==> src/rtl/reg_wb_arbiter_pkg.sv <==
// Shared register-file parameters: word type, write-port opcode and arbiter defaults.
// Imported by reg_wb_arbiter and by the register file instantiated alongside it.
package reg_wb_arbiter_pkg;

  localparam int unsigned WORD_SIZE = 32;

  typedef logic [WORD_SIZE-1:0] word;

  typedef enum logic {
    NO_REG_OP      = 1'b0,
    WRITE_REG_DATA = 1'b1
  } reg_file_op_t;

  // EX may lose this many consecutive arbitrations before it is forced through.
  localparam int unsigned STARVE_LIMIT_DEFAULT = 4;
  localparam int unsigned STARVE_CNT_W         = 4;

endpackage

==> src/rtl/reg_wb_arbiter.sv <==
// Writeback arbiter: picks EX or MEM into a one-entry output stage feeding the register file.
// Build option REG_WB_FWD_EN: forward the staged result to readers instead of raising raw_stall.
module reg_wb_arbiter
  import reg_wb_arbiter_pkg::*;
#(
  parameter int unsigned STARVE_LIMIT = STARVE_LIMIT_DEFAULT
) (
  input  logic         clock,
  input  logic         reset,

  input  logic         ex_valid,
  output logic         ex_ready,
  input  logic [4:0]   ex_rd,
  input  word          ex_data,

  input  logic         mem_valid,
  output logic         mem_ready,
  input  logic [4:0]   mem_rd,
  input  word          mem_data,

  output reg_file_op_t wb_op,
  output logic [4:0]   wb_rd,
  output word          wb_data,

  input  logic [4:0]   q_rs1,
  input  logic [4:0]   q_rs2,
  output logic         fwd_hit1,
  output logic         fwd_hit2,
  output word          fwd_data1,
  output word          fwd_data2,
  output logic         raw_stall
);

  localparam logic [STARVE_CNT_W-1:0] Limit = STARVE_CNT_W'(STARVE_LIMIT);

  logic [STARVE_CNT_W-1:0] starve_cnt_q, starve_cnt_d;
  logic                    wb_valid_q, wb_valid_d;
  logic [4:0]              wb_rd_q, wb_rd_d;
  word                     wb_data_q, wb_data_d;

  logic       grant_ex, grant_mem;
  logic [4:0] sel_rd;
  word        sel_data;
  logic       match1, match2;

  // MEM normally wins ties; EX wins once it has lost Limit times in a row.
  always_comb begin
    grant_ex  = 1'b0;
    grant_mem = 1'b0;
    if (!reset) begin
      if (ex_valid && mem_valid) begin
        if (starve_cnt_q == Limit) grant_ex = 1'b1;
        else                       grant_mem = 1'b1;
      end else begin
        grant_ex  = ex_valid;
        grant_mem = mem_valid;
      end
    end
  end

  assign ex_ready  = grant_ex;
  assign mem_ready = grant_mem;

  always_comb begin
    starve_cnt_d = starve_cnt_q;
    if (!ex_valid || ex_ready) begin
      starve_cnt_d = '0;
    end else if (starve_cnt_q != Limit) begin
      starve_cnt_d = starve_cnt_q + 1'b1;
    end
  end

  // A transfer to x0 is accepted but never staged as a write.
  always_comb begin
    sel_rd     = grant_ex ? ex_rd   : mem_rd;
    sel_data   = grant_ex ? ex_data : mem_data;
    wb_valid_d = (grant_ex || grant_mem) && (sel_rd != 5'd0);
    wb_rd_d    = wb_valid_d ? sel_rd   : 5'd0;
    wb_data_d  = wb_valid_d ? sel_data : '0;
  end

  always_ff @(posedge clock) begin
    if (reset) begin
      starve_cnt_q <= '0;
      wb_valid_q   <= 1'b0;
      wb_rd_q      <= 5'd0;
      wb_data_q    <= '0;
    end else begin
      starve_cnt_q <= starve_cnt_d;
      wb_valid_q   <= wb_valid_d;
      wb_rd_q      <= wb_rd_d;
      wb_data_q    <= wb_data_d;
    end
  end

  assign wb_op   = wb_valid_q ? WRITE_REG_DATA : NO_REG_OP;
  assign wb_rd   = wb_rd_q;
  assign wb_data = wb_data_q;

  assign match1 = wb_valid_q && (wb_rd_q == q_rs1) && (q_rs1 != 5'd0);
  assign match2 = wb_valid_q && (wb_rd_q == q_rs2) && (q_rs2 != 5'd0);

`ifdef REG_WB_FWD_EN
  assign fwd_hit1  = match1;
  assign fwd_hit2  = match2;
  assign fwd_data1 = match1 ? wb_data_q : '0;
  assign fwd_data2 = match2 ? wb_data_q : '0;
  assign raw_stall = 1'b0;
`else
  assign fwd_hit1  = 1'b0;
  assign fwd_hit2  = 1'b0;
  assign fwd_data1 = '0;
  assign fwd_data2 = '0;
  assign raw_stall = match1 || match2;
`endif

endmodule

==> config.mk <==
export PLATFORM = asap7
export DESIGN_NAME = reg_wb_arbiter
export DESIGN_NICKNAME = d
export VERILOG_FILES = /design/src/rtl/reg_wb_arbiter_pkg.sv /design/src/rtl/reg_wb_arbiter.sv
export SDC_FILE = /design/constraint.sdc
export NUM_CORES = 1
export LEC_CHECK = 0
export BUFFER_PORTS_ARGS = -buffer_cell BUFx4_ASAP7_75t_R
export CAP_MARGIN = 20
export CORE_ASPECT_RATIO = 0.75
export CORE_UTILIZATION = 44
export CORNER = WC
export DETAILED_ROUTE_END_ITERATION = 6
export PLACE_DENSITY = 0.82
export SYNTH_ARGS = -nofsm -noshare
export SYNTH_HDL_FRONTEND = slang
export SYNTH_SLANG_ARGS = --single-unit
==> constraint.sdc <==
# times in ps, capacitances in fF
create_clock -name clock -period 570 [get_ports clock]
set_input_delay 28.5 -clock clock [delete_from_list [all_inputs] [get_ports clock]]
set_output_delay 28.5 -clock clock [all_outputs]
set_load 2 [all_outputs]
==> out/metrics.csv, run 1 <==
stage;metric;value;unit
clock_tree;clk buf depth;2;
clock_tree;TritonCTS Buffers;5;
timing;worst rel slew slack;41.15;%
final_layout;# fillers;427;
worst_setup_path;Critical Path Fanout Max;36;
timing;setup ws final;57.99;ps
power;Leak;0.5870;uW
timing;final hold violation count;0;
synth;post-synthesis xor/xnor area fraction;4.249;%
global_routing;vias in the first global route;2651;
route;Vias/cell;5.535;
timing;final setup violation count;0;
timing;Slew Viols, Final;0;
clock_tree;H-tree levels;2;
power;Int Pwr;122.8;uW
route;per-cell routed wire length;1.633;um
global_routing;GRT Total Usage;7.117;%
synth;simple-gate share of the synthesized area;13.87;%
floorplanning;die height;10.02;um
global_routing;first-pass GRT wire length;1170;um
final_layout;P&R area growth vs syn;19.54;%
power;Net Sw Frac;24.44;%
final_layout;n_diodes;0;
floorplanning;std cell rows;29;
power;PD cells;3617;nW/um^2
worst_setup_path;Critical Path, Cell by Cell;INVx1, OR4x2, AO21x2, INVx2, OA211x2, OA211x2;
route;First-pass DRT Iterations;2;
route;WL final;751;um
timing;final setup TNS;0;ps
placement;gp weighted congestion;0.5298;
placement;HPWL Detailed;657.3;um
timing;skew final;6.238;ps
synth;Adder-Cell Fraction of Synth Area;0;%
synth;Yosys reg bits;42;
power;IR drop worst, VDD;1.571;mV
global_routing;grt total ovfl;0;
clock_tree;TritonCTS Sinks;42;
worst_setup_path;kind of end point of the critical path;flip-flop;
floorplanning;I/O pins;195;
power;proportion of power drawn by the clock network;26.2;%
clock_tree;CTS Hold Buffers Added;0;
route;antenna-violating nets left;0;
clock_tree;CTS tree;done;
min_path;Hold Crit Class;input pin to flip-flop;
clock_tree;clock latency on the worst-skew pair;81;ps
power;Gate power share;28.1;%
worst_setup_path;WP data required;628;ps
synth;Netlist cell types;27;
timing;Final Cycle Share;89.83;%
synth;compound-gate portion of the synthesized area;14.25;%
synth;syn_area_per_cell;0.1206;um^2
global_routing;largest net degree at the start of global routing;38;
final_layout;nets@finish;489;
clock_tree;setup bufs post-CTS;0;
clock_tree;Resized cells post-CTS;0;
synth;cell area after synthesis;37.75;um^2
synth;warnings from Yosys;1;
worst_setup_path;Worst EP arrival;570;ps
floorplanning;die area;127.2;um^2
floorplanning;Initial Utilization;45.32;%
synth;register area share after synthesis;32.44;%
power;P_sw;39.90;uW
worst_setup_path;CP max-delay cell;OA211x2;
route;detailed-route via count;2546;
floorplanning;core area;83.30;um^2
power;sequential fraction of design power;45.8;%
worst_setup_path;critical path's most frequent cell;OA211x2;
worst_setup_path;kind of critical path;flip-flop to flip-flop;
placement;DP Worst Slack;61.28;ps
placement;input/output buffers;128;
final_layout;layout cell share with drive strength beyond 1;57.96;%
route;drc violations;0;
timing;RSZ-0062 raised after global routing;no;
synth;largest family of logic cells by synthesized area;buffers and inverters;
clock_tree;clock slew at the register clock pins of the worst setup and hold paths;37;ps
timing;fin crit period;512.0;ps
worst_setup_path;slowest stage delay, CP;121;ps
timing;FMAX;1953;MHz
synth;Syn Inst Count;313;
clock_tree;Clock Tree Root;BUFx4;
route;drt initial violations;47;
status;status;complete, no violations;
timing;Slew @ Worst Pin;188.3;ps
floorplanning;die width;12.70;um
job;max-cap viol count;0;
worst_setup_path;crit start category;flip-flop;
[power by group through the flow]
stage	Clock (uW)	Combinational, uW	Sequential, uW
detailed placement	0	45.8	77.3
floorplan	0	41.1	77.1
CTS	43.9	45.8	74.7
global placement	0	45.3	77.3
global route	45.9	47.9	74.9
finish	42.7	45.8	74.7
[cells in the final DEF, fill, tap and decap left out, drive strengths merged]
master	Yosys	routed
OA211	37	37
OR3	3	3
NAND2	1	1
OR2	35	35
AOI21	1	1
OAI22	1	1
AO21	3	3
OA21	3	3
INV	44	44
OR5	3	3
XOR2	2	2
NOR2	1	1
AND3	1	1
TIELO	1	66
BUF	114	138
AND2	7	7
XNOR2	8	8
DFFHQN	42	42
OAI21	2	2
AND4	1	1
OR4	3	3
[path summary, 6_finish.rpt]
kind / slack (ps) / from / cells after the start / end
worst max-delay path: 58 / starve_cnt_q[0] / 6 / wb_data[19]
worst min register to register: 111 / starve_cnt_q[2] / 2 / starve_cnt_q[2]
worst max register to register: 58 / starve_cnt_q[0] / 6 / wb_data[19]
worst min-delay path: 6 / ex_data[4] / 2 / wb_data[4]
[per-layer routing]
metal	part of all wire (%)	vias to the layer above	wire length [um]	GRT usage, %
M2	32	1193	240	12.73
M3	41	240	306	12.75
M5	13	0	95	4.923
M6	0	0	0	0
M7	0	-	0	0
M4	14	118	108	5.015
M1	-	995	-	-
[synthesized netlist by cell type]
cell	instances	area share (%)
BUFx12f	4	2.8
INVx1	44	5.1
OR4x2	1	0.31
AND2x2	7	1.6
NAND2x1	1	0.23
BUFx2	76	15
DFFHQNx1	42	32
NOR2x1	1	0.23
OAI22x1	1	0.39
TIELOx1	1	0.12
AO21x1	3	0.70
XNOR2x2	8	3.4
OR2x4	9	2.8
OR3x1	3	0.70
BUFx4f	2	0.62
BUFx3	3	0.70
OA211x2	37	11
OR2x2	26	6.0
XOR2x2	2	0.85
OR4x1	2	0.54
OA21x2	3	0.81
AND4x1	1	0.27
AOI21x1	1	0.31
OR5x1	3	0.93
AND3x1	1	0.23
OAI21x1	2	0.62
BUFx6f	29	11
[cell families after synthesis]
logic type	Yosys count
other cells	1
xor+xnor	10
compound gates	47
simple gates	55
flops	42
buf+inv	158
[stage by stage]
stage	utilization [%]	instance area, um^2	hold WS, ps	power, uW	cells
2_1_floorplan	-	40.59	59.55	118.2	378
5_1_grt	54.17	45.13	0.2702	168.7	460
4_1_cts	54.17	45.13	3.107	164.4	460
3_3_place_gp	53.09	44.22	96.14	122.6	452
6_report	54.17	45.13	5.571	163.2	460
3_5_place_dp	53.09	44.22	96.31	123.1	452
[registers in the layout (all words and copies together), names as in the netlist]
register      count
starve_cnt_q      4
wb_data          32
wb_rd             5
wb_valid_q        1
[area by class of cell]
cell class / instances / area [um^2] / area share, %
sequential: 42 / 12.25 / 27.14
tap: 58 / 1.691 / 3.748
tie: 66 / 2.887 / 6.397
clock buffer: 8 / 0.9040 / 2.003
multi-input combinational: 112 / 12.23 / 27.11
inverter: 44 / 1.939 / 4.297
timing repair buffer: 130 / 13.22 / 29.31
[worst max-delay path: cells and delay by family, from the launching register on]
| family | cells | cell delay, ps |
|---|---|---|
| compound gates | 3 | 231 |
| buf+inv | 2 | 68 |
| flops | 1 | 107 |
| simple gates | 1 | 75 |
(Power assumes the default switching activity.)
==> inputs of run 2 (changes only) <==
--- a/config.mk
+++ b/config.mk
@@ -5,10 +5,11 @@
 export SDC_FILE = /design/constraint.sdc
 export NUM_CORES = 1
 export LEC_CHECK = 0
+export ABC_AREA = 1
 export BUFFER_PORTS_ARGS = -buffer_cell BUFx4_ASAP7_75t_R
 export CAP_MARGIN = 20
 export CORE_ASPECT_RATIO = 0.75
-export CORE_UTILIZATION = 44
+export CORE_UTILIZATION = 45
 export CORNER = WC
 export DETAILED_ROUTE_END_ITERATION = 6
 export PLACE_DENSITY = 0.82
==> run 2 against run 1 <==
  * Cell count up 20%
  * Area after synthesis rose by 5.4%
  * Utilization is 11 points higher
  * Critical path depth unchanged
  * Highest routed layer unchanged
  * Combinational power grew 32%
  * First-iteration DRC count is 34% lower
  * Synthesized cell count grew 7.3%
  * Register-to-register slack improved by 4 ps
  * Design area is 21% higher
==> out/metrics.csv, run 2 <==
stage;metric;value;unit;change
status;status;complete, no violations;;
global_routing;grt total ovfl;0;;unchanged
synth;synth top area cells;DFFHQNx1 (31%), BUFx2 (14%), NOR2x2 (11%);;
timing;Slew @ Worst Pin;202.6;ps;+14.25 ps
route;per-cell routed wire length;1.626;um;-0.42%
clock_tree;TritonCTS Sinks;42;;unchanged
min_path;Hold Path End;wb_rd[0];;
synth;Yosys reg bits;42;;unchanged
synth;register area share after synthesis;30.78;%;-1.7 points
clock_tree;clock latency on the worst-skew pair;80;ps;about the same
final_layout;layout cell share with drive strength beyond 1;51.92;%;-6.0 points
floorplanning;Initial Utilization;47.05;%;+1.7 points
final_layout;commonest non-fill, non-tap cell in the layout;BUFx4;;
worst_setup_path;Critical Path Fanout Max;14;;-61%
floorplanning;core area;84.56;um^2;+1.5%
placement;DP Worst Slack;71.42;ps;+10.14 ps
worst_setup_path;kind of critical path;flip-flop to output pin;;
final_layout;nets@finish;582;;+19%
synth;Syn Inst Count;336;;+7.3%
timing;Slew Viols, Final;0;;unchanged
clock_tree;setup bufs post-CTS;0;;unchanged
synth;most numerous cell in the Yosys netlist;BUFx2;;
min_path;Hold Crit Class;input pin to flip-flop;;
final_layout;# fillers;440;;+3.0%
placement;HPWL Detailed;761.6;um;+16%
final_layout;number of flip-flops in the largest register;32;;unchanged
clock_tree;clock slew at the register clock pins of the worst setup and hold paths;37;ps;about the same
clock_tree;CTS Hold Buffers Added;32;;+32
global_routing;largest net degree at the start of global routing;22;;-42%
placement;input/output buffers;128;;unchanged
final_layout;area occupied by multi-input gates;18.21;um^2;+49%
worst_setup_path;kind of end point of the critical path;output pin;;
global_routing;vias in the first global route;3167;;+19%
power;Leak;0.6785;uW;+16%
synth;syn_area_per_cell;0.1184;um^2;-1.8%
timing;final setup TNS;0;ps;unchanged
worst_setup_path;crit start category;flip-flop;;
clock_tree;CTS tree;done;;
clock_tree;H-tree levels;2;;unchanged
route;antenna-violating nets left;0;;unchanged
final_layout;n_diodes;0;;unchanged
placement;Post-DP Area;51.18;um^2;+16%
final_layout;register area;12.25;um^2;unchanged
min_path;WHS Path Cells;3;;+1
route;M4 wire length;123;um;+14%
synth;most frequent cells after synthesis;BUFx2 (75), INVx1 (52), DFFHQNx1 (42);;
synth;cell area after synthesis;39.79;um^2;+5.4%
final_layout;P&R area growth vs syn;37.67;%;
timing;worst rel slew slack;36.70;%;-4.5 points
timing;fin crit period;516.5;ps;+4.494 ps
synth;Netlist cell types;31;;+15%
route;WL M2;296;um;+23%
floorplanning;die width;12.86;um;+1.3%
timing;skew final;4.765;ps;-1.473 ps
worst_setup_path;worst reg2reg path depth;9;;+3
worst_setup_path;R2R setup slack;62;ps;+4 ps
worst_setup_path;worst r2r dst;wb_data[27];;
route;detailed-route via count;3030;;+19%
floorplanning;I/O pins;195;;unchanged
worst_setup_path;slowest stage delay, CP;106;ps;-15 ps
job;max-cap viol count;0;;unchanged
final_layout;commonest cells after routing, fill and taps aside;BUFx4 (133), TIELOx1 (66), INVx1 (52);;
route;drt initial violations;31;;-34%
synth;top cell type's share of synthesized area;30.78;%;-1.7 points
timing;final hold violation count;0;;unchanged
worst_setup_path;Worst EP arrival;488;ps;-82 ps
clock_tree;Clock Tree Root;BUFx4;;
synth;warnings from Yosys;1;;unchanged
floorplanning;die area;130.4;um^2;+2.5%
clock_tree;TritonCTS Buffers;5;;unchanged
global_routing;GRT Total Usage;8.344;%;+1.2 points
power;PD cells;3498;nW/um^2;-3.3%
worst_setup_path;worst r2r src;starve_cnt_q[0];;
worst_setup_path;Critical Path, Cell by Cell;NAND2x2, INVx1, AOI21x1, NOR2x1, BUFx2, BUFx4;;
timing;Final Cycle Share;90.62;%;+0.79 points
final_layout;cell area after layout;54.78;um^2;+21%
timing;RSZ-0062 raised after global routing;no;;
route;M3 WL;385;um;+26%
route;WL final;899;um;+20%
route;First-pass DRT Iterations;4;;+2
min_path;worst hold start;reset;;
route;Vias/cell;5.479;;-1.0%
clock_tree;clk buf depth;2;;unchanged
floorplanning;die height;10.14;um;+1.2%
timing;FMAX;1936;MHz;-0.87%
timing;final setup violation count;0;;unchanged
placement;gp weighted congestion;0.5251;;-0.89%
global_routing;first-pass GRT wire length;1398;um;+19%
worst_setup_path;CP max-delay cell;DFFHQNx1;;
clock_tree;Resized cells post-CTS;0;;unchanged
synth;cell taking the most area after synthesis;DFFHQNx1;;
power;IR drop worst, VDD;1.734;mV;+10%
route;drc violations;0;;unchanged
synth;Main synth FF type;DFFHQNx1;;
floorplanning;std cell rows;29;;unchanged
synth;Async S/R FF share, synth;0;%;unchanged
worst_setup_path;WP data required;542;ps;-87 ps
timing;setup ws final;53.49;ps;-4.494 ps
## run 2: how the worst max path moves through the flow
| stage | from | to | slack, ps | depth (start not counted) |
|---|---|---|---|---|
| after floorplan | starve_cnt_q[2] | wb_rd[4] | 136 | 10 |
| after global placement | starve_cnt_q[0] | wb_data[24] | 85 | 9 |
| after detailed placement | starve_cnt_q[0] | wb_data[29] | 71 | 9 |
| after CTS | starve_cnt_q[0] | ex_ready | 52 | 6 |
| after global routing | starve_cnt_q[0] | ex_ready | 32 | 6 |
| final | starve_cnt_q[0] | ex_ready | 53 | 6 |
## run 2: layer usage
layer  vias up  GRT usage [%]  share of wire, %
M7           -              0                 0
M6           0              0                 0
M5           0          4.388                10
M4         116          4.429                14
M3         259          15.63                43
M2        1431          16.63                33
M1        1224              -                 -
## run 2: cell families after synthesis
group	share of synthesized area, %
AOI/OAI and AO/OA	22.57
xor gates and xnor gates	2.015
buffers and inverters	23.34
DFF	30.78
other	0.1099
and+or+nand+nor	21.18
## run 2: through the flow
stage / std cells / util (%) / hold WS (ps) / power (uW)
floorplan: 401 / - / 41.32 / 119.6
global placement: 513 / 60.52 / 80.64 / 134.1
detailed placement: 513 / 60.52 / 81.13 / 134.8
CTS: 553 / 64.78 / 1.691 / 192.8
global route: 553 / 64.78 / 2.495 / 197.5
finish: 553 / 64.78 / 2.998 / 191.6
## run 2: worst max-delay path: cells and delay by family, from the launching register on
kind | cells | cell delay (ps)
AND/OR/NAND/NOR | 2 | 78
flip-flops | 1 | 106
buffers and inverters | 3 | 159
AO/OA/AOI/OAI | 1 | 59
## run 2: power breakdown
part,total (uW),switching (uW),internal (uW)
Clock,56.4,22.0,34.4
Sequential,74.6,1.71,72.8
Combinational,60.6,29.1,30.9
## run 2: final cells by class
type	count	area share [%]
Tie cell	66	5.270
Tap cell	58	3.088
Timing Repair Buffer	167	29.09
Sequential cell	42	22.36
Inverter	56	4.631
Clock buffer	8	2.316
Multi-Input combinational cell	156	33.24
==> inputs of run 3 (changes only) <==
--- a/config.mk
+++ b/config.mk
@@ -13,6 +13,7 @@
 export CORNER = WC
 export DETAILED_ROUTE_END_ITERATION = 6
 export PLACE_DENSITY = 0.82
+export RECOVER_POWER = 100
 export SYNTH_ARGS = -nofsm -noshare
 export SYNTH_HDL_FRONTEND = slang
 export SYNTH_SLANG_ARGS = --single-unit
==> run 3 against run 2 <==
  * Critical path depth stayed put
  * Clock-buffer cell count unchanged
  * Worst setup slack hardly changed
  * Non-clock buffer count did not move
  * Combinational power about the same
  * Sequential share of layout area is essentially flat
  * Clock power about the same
  * Design area decreased by 0.16%
==> out/metrics.csv, run 3 (synthesized netlist as in run 2, its figures left out) <==
stage;metric;value;unit;change
timing;final hold violation count;0;;unchanged
floorplanning;Initial Utilization;47.05;%;unchanged
status;status;complete, no violations;;
placement;HPWL Detailed;761.6;um;unchanged
worst_setup_path;R2R setup slack;64;ps;+2 ps
floorplanning;die height;10.14;um;unchanged
route;detailed-route via count;3028;;-0.066%
clock_tree;H-tree levels;2;;unchanged
timing;Final Cycle Share;90.62;%;about the same
route;drt initial violations;31;;unchanged
worst_setup_path;worst reg2reg path depth;9;;unchanged
floorplanning;die width;12.86;um;unchanged
global_routing;grt total ovfl;0;;unchanged
job;max-cap viol count;0;;unchanged
worst_setup_path;delay-heaviest family, CP;buffers and inverters;;
route;WL final;899;um;unchanged
min_path;Hold Path End;wb_rd[0];;
final_layout;number of flip-flops in the largest register;32;;unchanged
route;Vias/cell;5.476;;about the same
power;Leak;0.6767;uW;-0.27%
placement;input/output buffers;128;;unchanged
global_routing;first-pass GRT wire length;1398;um;unchanged
clock_tree;CTS tree;done;;
worst_setup_path;worst r2r dst;wb_valid_q;;
worst_setup_path;Critical Path, Cell by Cell;NAND2x2, INVx1, AOI21x1, NOR2x1, BUFx2, BUFx4;;
min_path;WHS Path Cells;3;;unchanged
power;PD cells;3502;nW/um^2;about the same
timing;final setup TNS;0;ps;unchanged
clock_tree;Clock Tree Root;BUFx4;;
clock_tree;TritonCTS Sinks;42;;unchanged
worst_setup_path;slowest stage delay, CP;106;ps;about the same
final_layout;n_diodes;0;;unchanged
power;IR drop worst, VDD;1.734;mV;about the same
placement;Post-DP Area;51.18;um^2;unchanged
final_layout;commonest cells after routing, fill and taps aside;BUFx4 (133), TIELOx1 (66), INVx1 (53);;
worst_setup_path;kind of end point of the critical path;output pin;;
final_layout;commonest non-fill, non-tap cell in the layout;BUFx4;;
global_routing;largest net degree at the start of global routing;22;;unchanged
timing;worst rel slew slack;38.36;%;+1.7 points
global_routing;GRT Total Usage;8.344;%;unchanged
min_path;Hold Crit Class;input pin to flip-flop;;
timing;RSZ-0062 raised after global routing;no;;
clock_tree;clk buf depth;2;;unchanged
worst_setup_path;Worst Path Buf+Inv;3;;unchanged
floorplanning;std cell rows;29;;unchanged
clock_tree;clock slew at the register clock pins of the worst setup and hold paths;37;ps;about the same
timing;FMAX;1936;MHz;about the same
floorplanning;core area;84.56;um^2;unchanged
final_layout;Post-Layout Cell Count;553;;unchanged
worst_setup_path;CP max-delay cell;DFFHQNx1;;
route;drc violations;0;;unchanged
timing;skew final;4.764;ps;-0.0004700 ps
final_layout;nets@finish;582;;unchanged
timing;fin crit period;516.5;ps;+0.03980 ps
timing;Slew Viols, Final;0;;unchanged
worst_setup_path;worst r2r src;starve_cnt_q[0];;
min_path;worst hold start;reset;;
global_routing;vias in the first global route;3167;;unchanged
placement;gp weighted congestion;0.5251;;unchanged
placement;DP Cell Count;513;;unchanged
clock_tree;TritonCTS Buffers;5;;unchanged
floorplanning;die area;130.4;um^2;unchanged
route;First-pass DRT Iterations;4;;unchanged
route;per-cell routed wire length;1.626;um;unchanged
worst_setup_path;kind of critical path;flip-flop to output pin;;
clock_tree;clock latency on the worst-skew pair;80;ps;about the same
timing;Slew @ Worst Pin;197.2;ps;-5.334 ps
worst_setup_path;Worst EP arrival;488;ps;about the same
worst_setup_path;WP data required;542;ps;about the same
worst_setup_path;Critical Path Fanout Max;14;;unchanged
clock_tree;Resized cells post-CTS;0;;unchanged
final_layout;layout cell share with drive strength beyond 1;51.52;%;-0.40 points
final_layout;P&R area growth vs syn;37.45;%;
timing;final setup violation count;0;;unchanged
floorplanning;I/O pins;195;;unchanged
route;antenna-violating nets left;0;;unchanged
worst_setup_path;crit start category;flip-flop;;
final_layout;cell area after layout;54.69;um^2;-0.16%
run 3: cell count changes in the layout (fill, tap and decap cells not counted):
cell     before  now
INVx1        52   53
NAND2x1       6    7
INVx3         2    1
NAND2x2       2    1
run 3: tightest hold or removal path, cell delays in order:
cell and delay [ps]:
BUFx4 31, AO21x1 29, NOR2x1 19
run 3: how the worst max path moves through the flow:
stage	start	end	depth (start not counted)
2_1_floorplan	starve_cnt_q[2]	wb_rd[4]	10
3_3_place_gp	starve_cnt_q[0]	wb_data[24]	9
3_5_place_dp	starve_cnt_q[0]	wb_data[29]	9
4_1_cts	starve_cnt_q[0]	ex_ready	6
5_1_grt	starve_cnt_q[0]	ex_ready	6
6_report	starve_cnt_q[0]	ex_ready	6
run 3: area by class of cell:
type | count | area, um^2
tap | 58 | 1.691
multi-input combinational | 156 | 18.15
tie | 66 | 2.887
clock buffer | 8 | 1.268
sequential | 42 | 12.25
inverter | 56 | 2.508
timing repair buffer | 167 | 15.94
fill | 441 | 29.87
run 3: what timing repair did:
| item | CTS | global route |
|---|---|---|
| hold endpoints to repair | 32 | 0 |
| setup buffers | 0 | 0 |
| hold buffers | 32 | 0 |
| setup endpoints to repair | 0 | 0 |
run 3: where the power goes:
part	switching (uW)	total [uW]	internal, uW
sequential	1.71	74.6	72.8
combinational	29.1	60.5	30.9
clock	22.0	56.4	34.4
total	52.8	192	138
run 3: layer usage:
metal	GRT usage [%]	wire [um]
M4	4.429	123
M6	0	0
M7	0	0
M2	16.63	296
M3	15.63	385
M5	4.388	93
run 3: metrics by stage:
step / power [uW] / util [%] / hold WS (ps) / worst slack, ps
finish: 191.5 / 64.67 / 2.998 / 53.45
global route: 197.4 / 64.67 / 2.495 / 31.92
CTS: 192.8 / 64.78 / 1.691 / 51.87
detailed placement: 134.8 / 60.52 / 81.13 / 71.42
global placement: 134.1 / 60.52 / 80.64 / 85.15
floorplan: 119.6 / - / 41.32 / 136.0
